$ cat config.mk
export PLATFORM = ihp-sg13g2
export DESIGN_NAME = sync_min_search
export DESIGN_NICKNAME = d
export VERILOG_FILES = /design/src/rtl/sync_min_search.sv
export SDC_FILE = /design/constraint.sdc
export NUM_CORES = 1
export LEC_CHECK = 0
export BUFFER_PORTS_ARGS = -buffer_cell sg13g2_buf_4
export CAP_MARGIN = 0
export CORE_MARGIN = 18
export CORE_UTILIZATION = 61
export DETAILED_ROUTE_END_ITERATION = 16
export GPL_TIMING_DRIVEN = 0
export PLACE_DENSITY_LB_ADDON = 0.1
export SYNTH_ARGS = -nofsm -noshare
export SYNTH_HDL_FRONTEND = slang
export SYNTH_SLANG_ARGS = --single-unit
$ cat constraint.sdc
create_clock -name clk -period 5.63 [get_ports clk]
set_input_delay 1.689 -clock clk [delete_from_list [all_inputs] [get_ports clk]]
set_output_delay 1.689 -clock clk [all_outputs]
set_load 0.02 [all_outputs]
$ cat src/rtl/sync_min_search.sv
// Sweeps the difference memory once per diff_done edge and keeps the smallest of the first DIFF_ITER_LIMIT words.
// Latency 2^LOG2_DIFF_DEPTH+2 cycles edge-to-sync_valid; no backpressure, upstream must return data the cycle after each read.
module sync_min_search #(
  parameter int DATA_W          = 16,
  parameter int LOG2_DIFF_DEPTH = 5,
  parameter int DIFF_ITER_LIMIT = 17,
  parameter int DIFF_RESOLUTION = 50,
  parameter int OFFSET_W        = 10
) (
  input  logic                       clk,
  input  logic                       reset_s,
  input  logic                       diff_done,
  input  logic                       search_clr,
  input  logic [2*DATA_W-1:0]        diff_data_i,
  output logic                       diff_r_mem_en,
  output logic [2*DATA_W-1:0]        min_val,
  output logic [LOG2_DIFF_DEPTH-1:0] min_idx,
  output logic [OFFSET_W-1:0]        sync_offset,
  output logic                       sync_valid,
  output logic                       search_done
);

  typedef enum logic [1:0] {IDLE, READ, DRAIN, DONE} state_e;

  localparam logic [LOG2_DIFF_DEPTH-1:0] LAST_RD = '1;

  state_e                       state_q, state_d;
  logic                         diff_done_q;
  logic [LOG2_DIFF_DEPTH-1:0]   rd_cnt_q, rd_cnt_d;
  logic [LOG2_DIFF_DEPTH-1:0]   cmp_idx_q;
  logic                         cmp_vld_q;
  logic [2*DATA_W-1:0]          min_val_q, min_val_d;
  logic [LOG2_DIFF_DEPTH-1:0]   min_idx_q, min_idx_d;
  logic [OFFSET_W-1:0]          sync_offset_q, sync_offset_d;
  logic                         sync_valid_q;
  logic                         start_evt;
  logic                         upd;

  assign start_evt = (state_q == IDLE) && diff_done && !diff_done_q;

  always_ff @(posedge clk) begin
    if (reset_s) begin
      state_q <= IDLE;
    end else begin
      state_q <= state_d;
    end
  end

  always_comb begin
    state_d = state_q;
    case (state_q)
      IDLE:    if (start_evt) state_d = READ;
      READ:    if (rd_cnt_q == LAST_RD) state_d = DRAIN;
      DRAIN:   state_d = DONE;
      DONE:    if (search_clr) state_d = IDLE;
      default: state_d = IDLE;
    endcase
  end

  always_comb begin
    diff_r_mem_en = (state_q == READ);
    search_done   = (state_q == DONE);
  end

  // Compare stage runs one cycle behind the read issue, aligned with returning data.
  assign upd = cmp_vld_q
            && (32'(cmp_idx_q) < DIFF_ITER_LIMIT)
            && (diff_data_i < min_val_q);

  always_comb begin
    rd_cnt_d      = rd_cnt_q;
    min_val_d     = min_val_q;
    min_idx_d     = min_idx_q;
    sync_offset_d = sync_offset_q;
    if (start_evt) begin
      rd_cnt_d  = '0;
      min_val_d = '1;
      min_idx_d = '0;
    end else begin
      if (state_q == READ) rd_cnt_d = rd_cnt_q + 1'b1;
      if (upd) begin
        min_val_d = diff_data_i;
        min_idx_d = cmp_idx_q;
      end
    end
    // Use the next-state index so a final-cycle update is reflected in the offset.
    if (state_q == DRAIN) sync_offset_d = OFFSET_W'(32'(min_idx_d) * 32'(DIFF_RESOLUTION));
  end

  always_ff @(posedge clk) begin
    if (reset_s) begin
      diff_done_q   <= 1'b0;
      rd_cnt_q      <= '0;
      cmp_idx_q     <= '0;
      cmp_vld_q     <= 1'b0;
      min_val_q     <= '1;
      min_idx_q     <= '0;
      sync_offset_q <= '0;
      sync_valid_q  <= 1'b0;
    end else begin
      diff_done_q   <= diff_done;
      rd_cnt_q      <= rd_cnt_d;
      cmp_idx_q     <= rd_cnt_q;
      cmp_vld_q     <= diff_r_mem_en;
      min_val_q     <= min_val_d;
      min_idx_q     <= min_idx_d;
      sync_offset_q <= sync_offset_d;
      sync_valid_q  <= (state_q == DRAIN);
    end
  end

  assign min_val     = min_val_q;
  assign min_idx     = min_idx_q;
  assign sync_offset = sync_offset_q;
  assign sync_valid  = sync_valid_q;

endmodule

; After elaboration in Yosys (flattened, before gate mapping)
; Cells that the tools add are included.
[totals]
input_bits = 36
reg_bits = 61
[classes]
reduce_logical = 8
n_mul = 1
n_eq_ne = 7
magnitude_cmp = 2
add_sub_neg = 1
mux = 6
[op_table]
columns = op, n
row1 = $lt A32 B32 Y1, 1
row2 = $mux W5, 2
row3 = $mul A5 B5 Y9 const B, 1
row4 = $pmux W2 S4, 1
row5 = $mux W2, 3
row6 = $add A5 B1 Y5 const B, 1
row7 = $eq A5 B5 Y1 const B, 1
row8 = $lt A5 B5 Y1 const B, 1
row9 = $eq A2 B2 Y1 const B, 2
row10 = $logic_and A1 B1 Y1, 4
row11 = $ne A2 B2 Y1 const B, 2
row12 = $reduce_and A3 Y1, 1
row13 = $eq A2 B1 Y1 const B, 1
row14 = $logic_not A2 Y1, 1
row15 = $ne A2 B1 Y1 const B, 1
row16 = $reduce_or A2 Y1, 1
row17 = $logic_not A1 Y1, 1

; Longest topological paths before layout
; Gate-level depths: netlist (run 1).
[depth]
ltp_word = 6
depth_mapped = 13

; Least setup slack after synthesis (run 1)
; OpenSTA, ideal clock, no wires.
[synth_timing]
path_type = input to register
startpoint = in diff_data_i[9]
endpoint = reg sync_offset_q[9] (netlist: sync_offset[9])
setup_ns = 0.124
path_stages = 12
setup_slack_ns = 2.551
t_arrival_ns = 2.956
required_ns = 5.506
path_cell_list = nor2b_2 > nor4_2 > and4_1 > and3_1 > a22oi_1 > a221oi_1 > a21o_1 > buf_8 > buf_16 > mux2_1 > nor3_1 > nor3_2
[synth_between]
elab_chain_len = 5
[synth_rtl]
columns = item, line_no
row1 = "start, declared", 14  ; input logic [2*DATA_W-1:0] diff_data_i,
row2 = $lt A32 B32 Y1, 68  ; && (diff_data_i < min_val_q);
row3 = $logic_and A1 B1 Y1, 68
row4 = $mux W5, 81  ; if (upd) begin
row5 = $mux W5, 75  ; if (start_evt) begin
row6 = $mul A5 B5 Y9, 87  ; if (state_q == DRAIN) sync_offset_d = OFFSET_W'(32'(min_idx_d) * 32'(DIFF_RESOLUTION));
row7 = "end signal, assigned", 107  ; sync_offset_q <= sync_offset_d;
row8 = "end, declared", 34  ; logic [OFFSET_W-1:0] sync_offset_q, sync_offset_d;
; Every way passes these cells.
; A chain may end at the register's enable or synchronous reset.

; Worst setup path in the final report (run 1)
[layout_timing]
startpoint = in diff_data_i[9]
endpoint = reg min_val_q[30] (netlist: min_val[30])
[layout_between]
elab_chain_len = 2
[layout_rtl]
columns = item, line_no
row1 = $lt A32 B32 Y1, 68
row2 = $logic_and A1 B1 Y1, 68
row3 = "end signal, assigned", 105  ; min_val_q <= min_val_d;
row4 = "end, declared", 32  ; logic [2*DATA_W-1:0] min_val_q, min_val_d;
; Every way passes these cells.

==> key figures, run 1 <==
Status
  – Status: complete, but fails checks
  – Failing checks: max-fanout violations

Placement
  – GPL Wtd Cong: 0.514
  – Place WS: 1.86 ns
  – Placed insts: 654
  – Final HPWL DP: approximately 12000 um
  – Port Buffers: between 80 and 90

Clock network
  – Clk root buf: buf_4
  – # hold bufs at CTS: 0
  – Clock sinks: 61
  – Post-cts sizing count: 0
  – Postcts setup bufs: 0
  – TritonCTS clock tree: built
  – CTS buffer count: 17
  – CTS HTree Levels: 4
  – CTS max path bufs: 2
  – Worst skew pair latency: 0.34 ns
  – Clock-pin transition on the worst setup and hold timing paths: around 0.030 ns

Setup path
  – CP Cell Sequence: buf_4, nor2b_2, nor4_2, and4_1, and3_1, a22oi_1, a221oi_1, a21o_1, buf_8, buf_16, buf_1, buf_8, buf_1, nor2b_1, o21ai_1
  – Startpoint types: input pin
  – Worst-case reg-to-reg path depth: 14
  – CP max FO: 8
  – Worst reg-to-reg setup slack: 3.41 ns
  – CP peak stage delay: between 0.2 and 0.25 ns
  – Top delay family on crit path: buffers and inverters
  – Critical path class: in -> reg
  – Critical Path RT: 5.84 ns
  – Reg-to-Reg End: min_val[30]$_SDFFE_PP1P_
  – CP Depth: 15
  – Crit path DAT: roughly 3.6 ns
  – CP bufs+invs: 6
  – Setup crit end kind: register
  – CP max stage cell: buf_1
  – Worst r2r src: min_val[9]$_SDFFE_PP1P_

Synthesis
  – Register bit total from synthesis: 61
  – Post-synth cell types: roughly 40
  – Post-synthesis mux area share: 3.47%
  – Cell taking the most area after synthesis: dfrbpq_1
  – Compound-Gate Fraction of Synth Area: 13.2%
  – Main area contributors after synthesis: dfrbpq_1, o21ai_1, nor2b_1
  – Main combinational cell family by area after synthesis: simple AND/OR/NAND/NOR gates
  – Synthesis warning total: 1
  – Share of the synthesized area in the top cell type: 40.8%
  – Top_reg_cell synth: dfrbpq_1
  – Post-synthesis sequential area ratio: approximately two fifths
  – Simple-gate share of the synthesized area: between 30% and 40%
  – Synth Instances: 488
  – Mapped Area: approximately 7300 sq um
  – XOR/XNOR Fraction of Synth Area: under 10%
  – Syn Area/Cell: approximately 15 sq um

Hold path
  – Hold EP: cmp_idx_q[3]$_SDFF_PP0_
  – Hold Path Origin: rd_cnt_q[3]$_SDFFE_PP0P_
  – Hold Path Class: reg -> reg
  – Worst hold path depth: 1

Global routing
  – GRT Total Usage: between 10% and 20%
  – First-pass GRT wire length: about 25000 um
  – Largest net degree at the start of global routing: 17
  – Grt total ovfl: 0
  – Vias in the first global route: 3791
  – Initial antenna violation count: 0

Routing
  – Via count: roughly 3900
  – Antenna Nets Post-Route: 0
  – Initial DRC Count: 388
  – DR pass1 iterations: 4
  – Drt drc: 0
  – Routed WL: 15700 um
  – Avg Vias per Cell: approximately 6
  – Drt wl/cell: between 20 and 25 um

STA
  – Skew final: 0.00946 ns
  – Fmax achieved: 292 MHz
  – Slew Limit Fails: 0
  – Minimum clock period after layout: 3.43 ns
  – Period utilization: approximately three fifths
  – Least-Margin Pin Slew: 0.267 ns
  – Slack of the critical path: approximately 2.2 ns
  – Relative slew slack: 89.3%
  – Final setup viols: 0
  – Max-fanout violation count: 1
  – Final hold vios: 0
  – Setup tns final: 0 ns
  – RSZ-0062 raised after global routing: no

Pwr
  – PwrDens: 112 nW/um^2
  – Leak: 202 nW
  – Power Total: 0.00107 W
  – Peak VDD IR: 2.35 mV

Finish
  – Final-stage net count: 709
  – Fillers: 458
  – Finished Layout Cells: ~670
  – Post-layout util: 82.7%
  – Area Overhead vs Synth: 30.2%
  – Antenna cells: 0
  – Share of cells above drive strength 1: 21.7%

Floorplanning
  – Chip height: 146 um
  – Die area: 21200 sq um
  – IO Pins: 86
  – Core area: 11500 sq um
  – Well Taps: 0
  – Die X: 146 um
  – Initial core utilization: between 60% and 70%
  – Row cnt: 28

Flow run
  – Maxcap violations: 0
## routing by layer
layer | global-route usage (%) | wire length (um)
Metal2 | 29.0 | 8350
Metal3 | 14.3 | 6180
Metal4 | 0.738 | 1190
Metal5 | 0 | 12
## cell usage after synthesis (3+ instances only)
master and number:
nand2b_1 32, a21oi_1 15, mux2_2 10, o21ai_1 60, xor2_1 12, inv_1 21, a221oi_1 9, and2_1 12
mux2_1 3, and3_1 3, nand3_1 12, nand4_1 6, a22oi_1 6, or2_1 4, nor3_2 8, and4_1 3
nand2_1 35, nor2b_1 50, buf_1 13, buf_8 11, nor2_1 54, xnor2_1 7, dfrbpq_1 61, a21o_1 5
nor3_1 11
## registers in the layout (all words and copies together), names as in the netlist
register	flops
rd_cnt_q	5
min_val	32
sync_offset	9
cmp_vld_q	1
diff_done_q	1
state_q	2
cmp_idx_q	5
sync_valid	1
min_idx	5
## kinds of logic (layout without fill, tap and decap cells)
kind of cell / Yosys count / count (layout)
AO/OA/AOI/OAI: 97 / 97
buffers and inverters: 52 / 178
AND/OR/NAND/NOR: 244 / 244
XOR/XNOR: 19 / 19
other: 2 / 62
flip-flops: 61 / 61
multiplexers: 13 / 13
## final cells by class
class,instances,area (sq um),share of cell area (%)
clock buffer,17,392,4.11
sequential,61,2990,31.3
clock inverter,3,16.3,0.171
multi-input combinational,373,3710,38.9
tie,62,450,4.72
inverter,23,129,1.35
timing repair buffer,106,1370,14.4
buffer,29,483,5.06
## metrics by stage
stage,area (sq um),hold slack (ns)
global placement,8960,0.292
floorplan,7760,0.278
CTS,9540,0.313
global route,9540,0.327
detailed placement,9130,0.303
finish,9540,0.310
## power by group
group	switching, W	internal [W]	total [W]
logic	0.0000682	0.0000740	0.000142
registers	0.00000848	0.000575	0.000584
clock network	0.000127	0.000215	0.000343
## cell usage in the layout, fill, tap and decap left out, types with 27 or more instances in the layout
cell type | Yosys | layout
nor2b_1 | 50 | 50
buf_8 | 11 | 27
nand2b_1 | 32 | 32
tiehi | 1 | 61
o21ai_1 | 60 | 60
nand2_1 | 35 | 35
buf_1 | 13 | 36
nor2_1 | 54 | 54
dfrbpq_1 | 61 | 61
buf_4 | 2 | 86
## worst max path at each step
| stage | to | from |
|---|---|---|
| final | min_val[30]$_SDFFE_PP1P_ | diff_data_i[9] |
| after detailed placement | min_val[30]$_SDFFE_PP1P_ | diff_data_i[9] |
| after global placement | sync_offset[9]$_SDFFE_PP0P_ | diff_data_i[9] |
| after floorplan | sync_offset[9]$_SDFFE_PP0P_ | diff_data_i[9] |
| after global routing | min_val[30]$_SDFFE_PP1P_ | diff_data_i[9] |
| after CTS | min_val[30]$_SDFFE_PP1P_ | diff_data_i[9] |
(Power assumes the default switching activity.)
==> inputs of run 2 (changes only) <==
CORE_UTILIZATION = 57   (was 61)
clock period = 3.2 ns   (was 5.63 ns; I/O delays follow)
==> key figures, run 2 (synthesis gave the netlist of run 1 again) <==
Finish
  – Final-stage net count: 709 (unchanged)
  – Antenna cells: 0 (unchanged)
  – Max reg flops: 32 (unchanged)
  – Most common cell after layout, fill and taps aside: buf_4 (unchanged)
  – Area Overhead vs Synth: 30.2% (unchanged)
  – Finished Layout Cells: 674 (unchanged)
  – Commonest cells after routing, fill and taps aside: buf_4, dfrbpq_1, tiehi (unchanged)
  – Post-layout util: 77.2% (was 82.7%)
  – Fillers: 507 (was 458)
  – Share of cells above drive strength 1: 21.7% (unchanged)

Pwr
  – Power Total: 0.00188 W (was 0.00107 W)
  – Leak: 256 nW (was 202 nW)
  – PwrDens: 197 nW/um^2 (was 112 nW/um^2)
  – Peak VDD IR: 3.63 mV (was 2.35 mV)

Hold path
  – Hold EP: cmp_idx_q[4]$_SDFF_PP0_ (was cmp_idx_q[3]$_SDFF_PP0_)
  – Hold Path Origin: rd_cnt_q[4]$_SDFFE_PP0P_ (was rd_cnt_q[3]$_SDFFE_PP0P_)
  – Hold Path Class: reg -> reg (unchanged)
  – Worst hold path depth: 1 (unchanged)

Setup path
  – Startpoint types: input pin (unchanged)
  – Setup crit end kind: register (unchanged)
  – CP peak stage delay: 0.23 ns (about the same)
  – CP max FO: 8 (unchanged)
  – CP max stage cell: buf_1 (unchanged)
  – Crit path DAT: 2.93 ns (was 3.64 ns)
  – Worst reg-to-reg setup slack: 0.96 ns (was 3.41 ns)
  – CP bufs+invs: 6 (unchanged)
  – Top delay family on crit path: buffers and inverters (unchanged)
  – Worst r2r src: min_val[9]$_SDFFE_PP1P_ (unchanged)
  – Critical path class: in -> reg (unchanged)
  – Reg-to-Reg End: min_val[30]$_SDFFE_PP1P_ (unchanged)
  – Critical Path RT: 3.40 ns (was 5.84 ns)
  – CP Cell Sequence: buf_4, nor2b_2, nor4_2, and4_1, and3_1, a22oi_1, a221oi_1, a21o_1, buf_8, buf_16, buf_1, buf_8, buf_1, nor2b_1, o21ai_1 (unchanged)
  – Worst-case reg-to-reg path depth: 14 (unchanged)

Routing
  – Drt wl/cell: 22.6 um (was 23.3 um)
  – Initial DRC Count: 354 (was 388)
  – Avg Vias per Cell: 5.64 (was 5.84)
  – Drt drc: 0 (unchanged)
  – Metal4 Wirelength: 514 um (was 1190 um)
  – Routed WL: 15200 um (was 15700 um)
  – DR pass1 iterations: 5 (was 4)
  – Via count: 3803 (was 3939)
  – Antenna Nets Post-Route: 0 (unchanged)
  – Metal3 Wirelength: 6010 um (was 6180 um)
  – Metal2 wire length: 8680 um (was 8350 um)

Clock network
  – Clock-pin transition on the worst setup and hold timing paths: 0.03 ns (about the same)
  – Clock sinks: 61 (unchanged)
  – TritonCTS clock tree: built (unchanged)
  – Postcts setup bufs: 0 (unchanged)
  – CTS HTree Levels: 4 (unchanged)
  – # hold bufs at CTS: 0 (unchanged)
  – Post-cts sizing count: 0 (unchanged)
  – Clk root buf: buf_4 (unchanged)
  – CTS buffer count: 17 (unchanged)
  – CTS max path bufs: 2 (unchanged)
  – Worst skew pair latency: 0.33 ns (was 0.34 ns)

Global routing
  – First-pass GRT wire length: 24000 um (was 25200 um)
  – Grt total ovfl: 0 (unchanged)
  – GRT Total Usage: 9.52% (was 10.5%)
  – Largest net degree at the start of global routing: 17 (unchanged)
  – GRT Metal4 Usage: 0.0625% (was 0.738%)
  – Initial antenna violation count: 0 (unchanged)
  – Metal2 GRT Util: 26.2% (was 29.0%)
  – Vias in the first global route: 3688 (was 3791)
  – Metal3 Use GR: 13.3% (was 14.3%)
  – Busiest grt layer: Metal2 (unchanged)

Placement
  – Final HPWL DP: 12200 um (was 12400 um)
  – Port Buffers: 83 (unchanged)
  – GPL Wtd Cong: 0.474 (was 0.514)
  – Placed insts: 654 (unchanged)

STA
  – Period utilization: 85.1%
  – Max-fanout violation count: 1 (unchanged)
  – Slew Limit Fails: 0 (unchanged)
  – Final hold vios: 0 (unchanged)
  – Relative slew slack: 88.9% (was 89.3%)
  – Least-Margin Pin Slew: 0.278 ns (was 0.267 ns)
  – Fmax achieved: 367 MHz
  – Final setup viols: 0 (unchanged)
  – RSZ-0062 raised after global routing: no (unchanged)
  – Skew final: 0.00644 ns (was 0.00946 ns)
  – Setup tns final: 0 ns (unchanged)
  – Minimum clock period after layout: about 2.7 ns

Flow run
  – Maxcap violations: 0 (unchanged)

Floorplanning
  – Die area: 22300 sq um (was 21200 sq um)
  – Initial core utilization: 59.2% (was 63.5%)
  – Row cnt: 29 (was 28)
  – IO Pins: 86 (unchanged)
  – Core area: 12400 sq um (was 11500 sq um)
  – Die X: 149 um (was 146 um)
  – Well Taps: 0 (unchanged)
  – Chip height: 149 um (was 146 um)

Status
  – Status: complete, but fails checks (unchanged)
  – Failing checks: max-fanout violations (unchanged)
[run 2: cell counts in the layout (fill, tap and decap cells not counted)]
No cell type changed its count.
[run 2: area by class of cell]
| type | count | area, sq um | share of cell area, % |
|---|---|---|---|
| plain buffers | 29 | 483 | 5.06 |
| clock buffers | 17 | 392 | 4.11 |
| clock inverters | 3 | 16.3 | 0.171 |
| inverters | 23 | 129 | 1.35 |
| multi-input cells | 373 | 3710 | 38.9 |
| flip-flops and latches | 61 | 2990 | 31.3 |
| tie cells | 62 | 450 | 4.72 |
| repair buffers | 106 | 1370 | 14.4 |
[run 2: worst max-delay path by stage]
stage                   startpoint                          end  slack, ns  cells past startpoint
finish              diff_data_i[9]     min_val[30]$_SDFFE_PP1P_       0.48                     15
global route        diff_data_i[9]     min_val[30]$_SDFFE_PP1P_       0.32                     15
CTS                 diff_data_i[9]     min_val[30]$_SDFFE_PP1P_       0.49                     15
detailed placement  diff_data_i[9]     min_val[30]$_SDFFE_PP1P_       0.18                     15
global placement    diff_data_i[9]  sync_offset[9]$_SDFFE_PP0P_       0.63                     13
floorplan           diff_data_i[9]  sync_offset[9]$_SDFFE_PP0P_       0.85                     12
[run 2: per-layer routing]
layer / vias to the layer above / share of wire (%)
Metal1: 1988 / -
Metal2: 1695 / 57
Metal3: 118 / 39
Metal4: 2 / 3.4
Metal5: - / 0.14
[run 2: stage by stage]
step | setup WS (ns) | cell area [sq um] | hold WS, ns
final | 0.476 | 9540 | 0.306
after global routing | 0.315 | 9540 | 0.325
after CTS | 0.487 | 9540 | 0.311
after detailed placement | 0.177 | 9130 | 0.301
after global placement | 0.630 | 8960 | 0.292
after floorplan | 0.850 | 7760 | 0.278
[run 2: worst register-to-register path: cells and delay by family, from the launching register on]
family | cells | stage delay [ns]
buf+inv | 5 | 0.74
simple gates | 5 | 0.70
compound gates | 4 | 0.46
flops | 1 | 0.22
[run 2: power breakdown]
group	switching (W)	internal [W]	total (W)
clock network	0.000225	0.000378	0.000603
logic	0.000120	0.000130	0.000250
registers	0.0000148	0.00101	0.00103
==> inputs of run 3 (changes only) <==
BUFFER_PORTS_ARGS = default   (was -buffer_cell sg13g2_buf_4)
CORE_UTILIZATION = 64   (was 57)
DONT_BUFFER_PORTS = 1   (was default)
==> key figures, run 3 (synthesis gave the netlist of run 1 again) <==
Status
  – Status: complete, but fails checks (unchanged)
  – Failing checks: max-fanout violations (unchanged)

Routing
  – Metal3 Wirelength: 5730 um (was 6010 um)
  – DR pass1 iterations: 5 (unchanged)
  – Initial DRC Count: 297 (was 354)
  – Antenna Nets Post-Route: 0 (unchanged)
  – Metal2 wire length: 7480 um (was 8680 um)
  – Top Metal Used: Metal5 (unchanged)
  – Routed WL: 14000 um (was 15200 um)
  – Via count: 3543 (was 3803)
  – Metal4 Wirelength: 795 um (was 514 um)
  – Drt drc: 0 (unchanged)
  – Drt wl/cell: 23.7 um (was 22.6 um)
  – Avg Vias per Cell: 5.99 (was 5.64)

STA
  – Final hold vios: 0 (unchanged)
  – RSZ-0062 raised after global routing: no (unchanged)
  – Fmax achieved: 390 MHz (was 367 MHz)
  – Slack of the critical path: 0.634 ns (was 0.476 ns)
  – Slew Limit Fails: 0 (unchanged)
  – Max-fanout violation count: 1 (unchanged)
  – Skew final: 0.00520 ns (was 0.00644 ns)
  – Relative slew slack: 85.3% (was 88.9%)
  – Final setup viols: 0 (unchanged)
  – Period utilization: 80.2% (was 85.1%)
  – Minimum clock period after layout: 2.57 ns (was 2.72 ns)
  – Setup tns final: 0 ns (unchanged)
  – Least-Margin Pin Slew: 0.369 ns (was 0.278 ns)

Finish
  – Finished Layout Cells: 591 (was 674)
  – Max reg flops: 32 (unchanged)
  – Antenna cells: 0 (unchanged)
  – Share of cells above drive strength 1: 10.7% (was 21.7%)
  – Area Overhead vs Synth: 13.8% (was 30.2%)
  – Fillers: 520 (was 507)
  – Final-stage net count: 626 (was 709)
  – Commonest cells after routing, fill and taps aside: dfrbpq_1, tiehi, o21ai_1 (was buf_4, dfrbpq_1, tiehi)
  – Post-layout util: 73.9% (was 77.2%)

Setup path
  – CP bufs+invs: 5 (was 6)
  – Top delay family on crit path: buffers and inverters (unchanged)
  – Worst reg-to-reg setup slack: 0.98 ns (was 0.96 ns)
  – Worst-case reg-to-reg path depth: 14 (unchanged)
  – Reg-to-Reg End: min_val[30]$_SDFFE_PP1P_ (unchanged)
  – CP max stage cell: buf_1 (unchanged)
  – Crit path DAT: 2.77 ns (was 2.93 ns)
  – CP Cell Sequence: nor2b_2, nor4_2, and4_1, and3_1, a22oi_1, a221oi_1, a21o_1, buf_8, buf_16, buf_1, buf_8, buf_1, nor2b_1, o21ai_1 (was buf_4, nor2b_2, nor4_2, and4_1, and3_1, a22oi_1, a221oi_1, a21o_1, buf_8, buf_16, buf_1, buf_8, buf_1, nor2b_1, o21ai_1)
  – Setup crit end kind: register (unchanged)
  – Critical Path RT: 3.41 ns (was 3.40 ns)
  – CP peak stage delay: 0.23 ns (about the same)
  – Worst r2r src: min_val[15]$_SDFFE_PP1P_ (was min_val[9]$_SDFFE_PP1P_)
  – CP max FO: 8 (unchanged)
  – Startpoint types: input pin (unchanged)
  – Critical path class: in -> reg (unchanged)

Clock network
  – CTS HTree Levels: 4 (unchanged)
  – Clk root buf: buf_4 (unchanged)
  – Postcts setup bufs: 0 (unchanged)
  – CTS max path bufs: 2 (unchanged)
  – CTS buffer count: 17 (unchanged)
  – Clock sinks: 61 (unchanged)
  – Clock-pin transition on the worst setup and hold timing paths: 0.03 ns (about the same)
  – # hold bufs at CTS: 0 (unchanged)
  – Worst skew pair latency: 0.33 ns (about the same)
  – Post-cts sizing count: 0 (unchanged)
  – TritonCTS clock tree: built (unchanged)

Hold path
  – Hold EP: cmp_idx_q[4]$_SDFF_PP0_ (unchanged)
  – Hold Path Origin: rd_cnt_q[4]$_SDFFE_PP0P_ (unchanged)
  – Worst hold path depth: 1 (unchanged)
  – Hold Path Class: reg -> reg (unchanged)

Placement
  – GPL Wtd Cong: 0.475 (was 0.474)
  – Final HPWL DP: 11100 um (was 12200 um)
  – Place WS: 0.284 ns (was 0.177 ns)
  – Port Buffers: 0 (was 83)
  – Placed insts: 571 (was 654)

Floorplanning
  – Well Taps: 0 (unchanged)
  – Core area: 11300 sq um (was 12400 sq um)
  – Die X: 143 um (was 149 um)
  – Initial core utilization: 64.9% (was 59.2%)
  – IO Pins: 86 (unchanged)
  – Die area: 20400 sq um (was 22300 sq um)
  – Chip height: 143 um (was 149 um)
  – Row cnt: 28 (was 29)

Pwr
  – Leak: 236 nW (was 256 nW)
  – Peak VDD IR: 2.73 mV (was 3.63 mV)
  – Power Total: 0.00182 W (was 0.00188 W)
  – PwrDens: 218 nW/um^2 (was 197 nW/um^2)

Global routing
  – Largest net degree at the start of global routing: 17 (unchanged)
  – First-pass GRT wire length: 22300 um (was 24000 um)
  – Initial antenna violation count: 0 (unchanged)
  – Vias in the first global route: 3428 (was 3688)
  – Grt total ovfl: 0 (unchanged)
  – GRT Total Usage: 9.86% (was 9.52%)

Flow run
  – Maxcap violations: 0 (unchanged)
run 3: report_power, final:
| part | switching, W | internal, W |
|---|---|---|
| Combinational | 0.0000901 | 0.0000922 |
| Clock | 0.000214 | 0.000379 |
| Sequential | 0.0000277 | 0.00101 |
run 3: worst max-delay path by stage:
stage                        start                           to  cells past startpoint
floorplan           diff_data_i[9]  sync_offset[9]$_SDFFE_PP0P_                     12
global placement    diff_data_i[9]  sync_offset[9]$_SDFFE_PP0P_                     12
detailed placement  diff_data_i[9]     min_val[29]$_SDFFE_PP1P_                     14
CTS                 diff_data_i[9]     min_val[29]$_SDFFE_PP1P_                     14
global route        diff_data_i[9]     min_val[30]$_SDFFE_PP1P_                     14
finish              diff_data_i[9]     min_val[30]$_SDFFE_PP1P_                     14
run 3: through the flow:
step	area [sq um]	hold WS (ns)
after floorplan	7760	0.278
after CTS	8340	0.309
after global placement	7760	0.290
final	8340	0.306
after global routing	8340	0.318
after detailed placement	7930	0.307
run 3: final cells by class:
cell class	instances	area [sq um]	area share [%]
plain buffers	29	483	5.79
clock buffers	17	392	4.70
clock inverters	3	16.3	0.196
inverters	23	129	1.55
multi-input cells	373	3710	44.5
flip-flops and latches	61	2990	35.9
tie cells	62	450	5.40
repair buffers	23	167	2.00
run 3: layer usage:
layer | vias to the layer above | track usage [%]
Metal1 | 1829 | -
Metal2 | 1579 | 27.0
Metal3 | 133 | 13.7
Metal4 | 2 | 0.346
Metal5 | - | 0
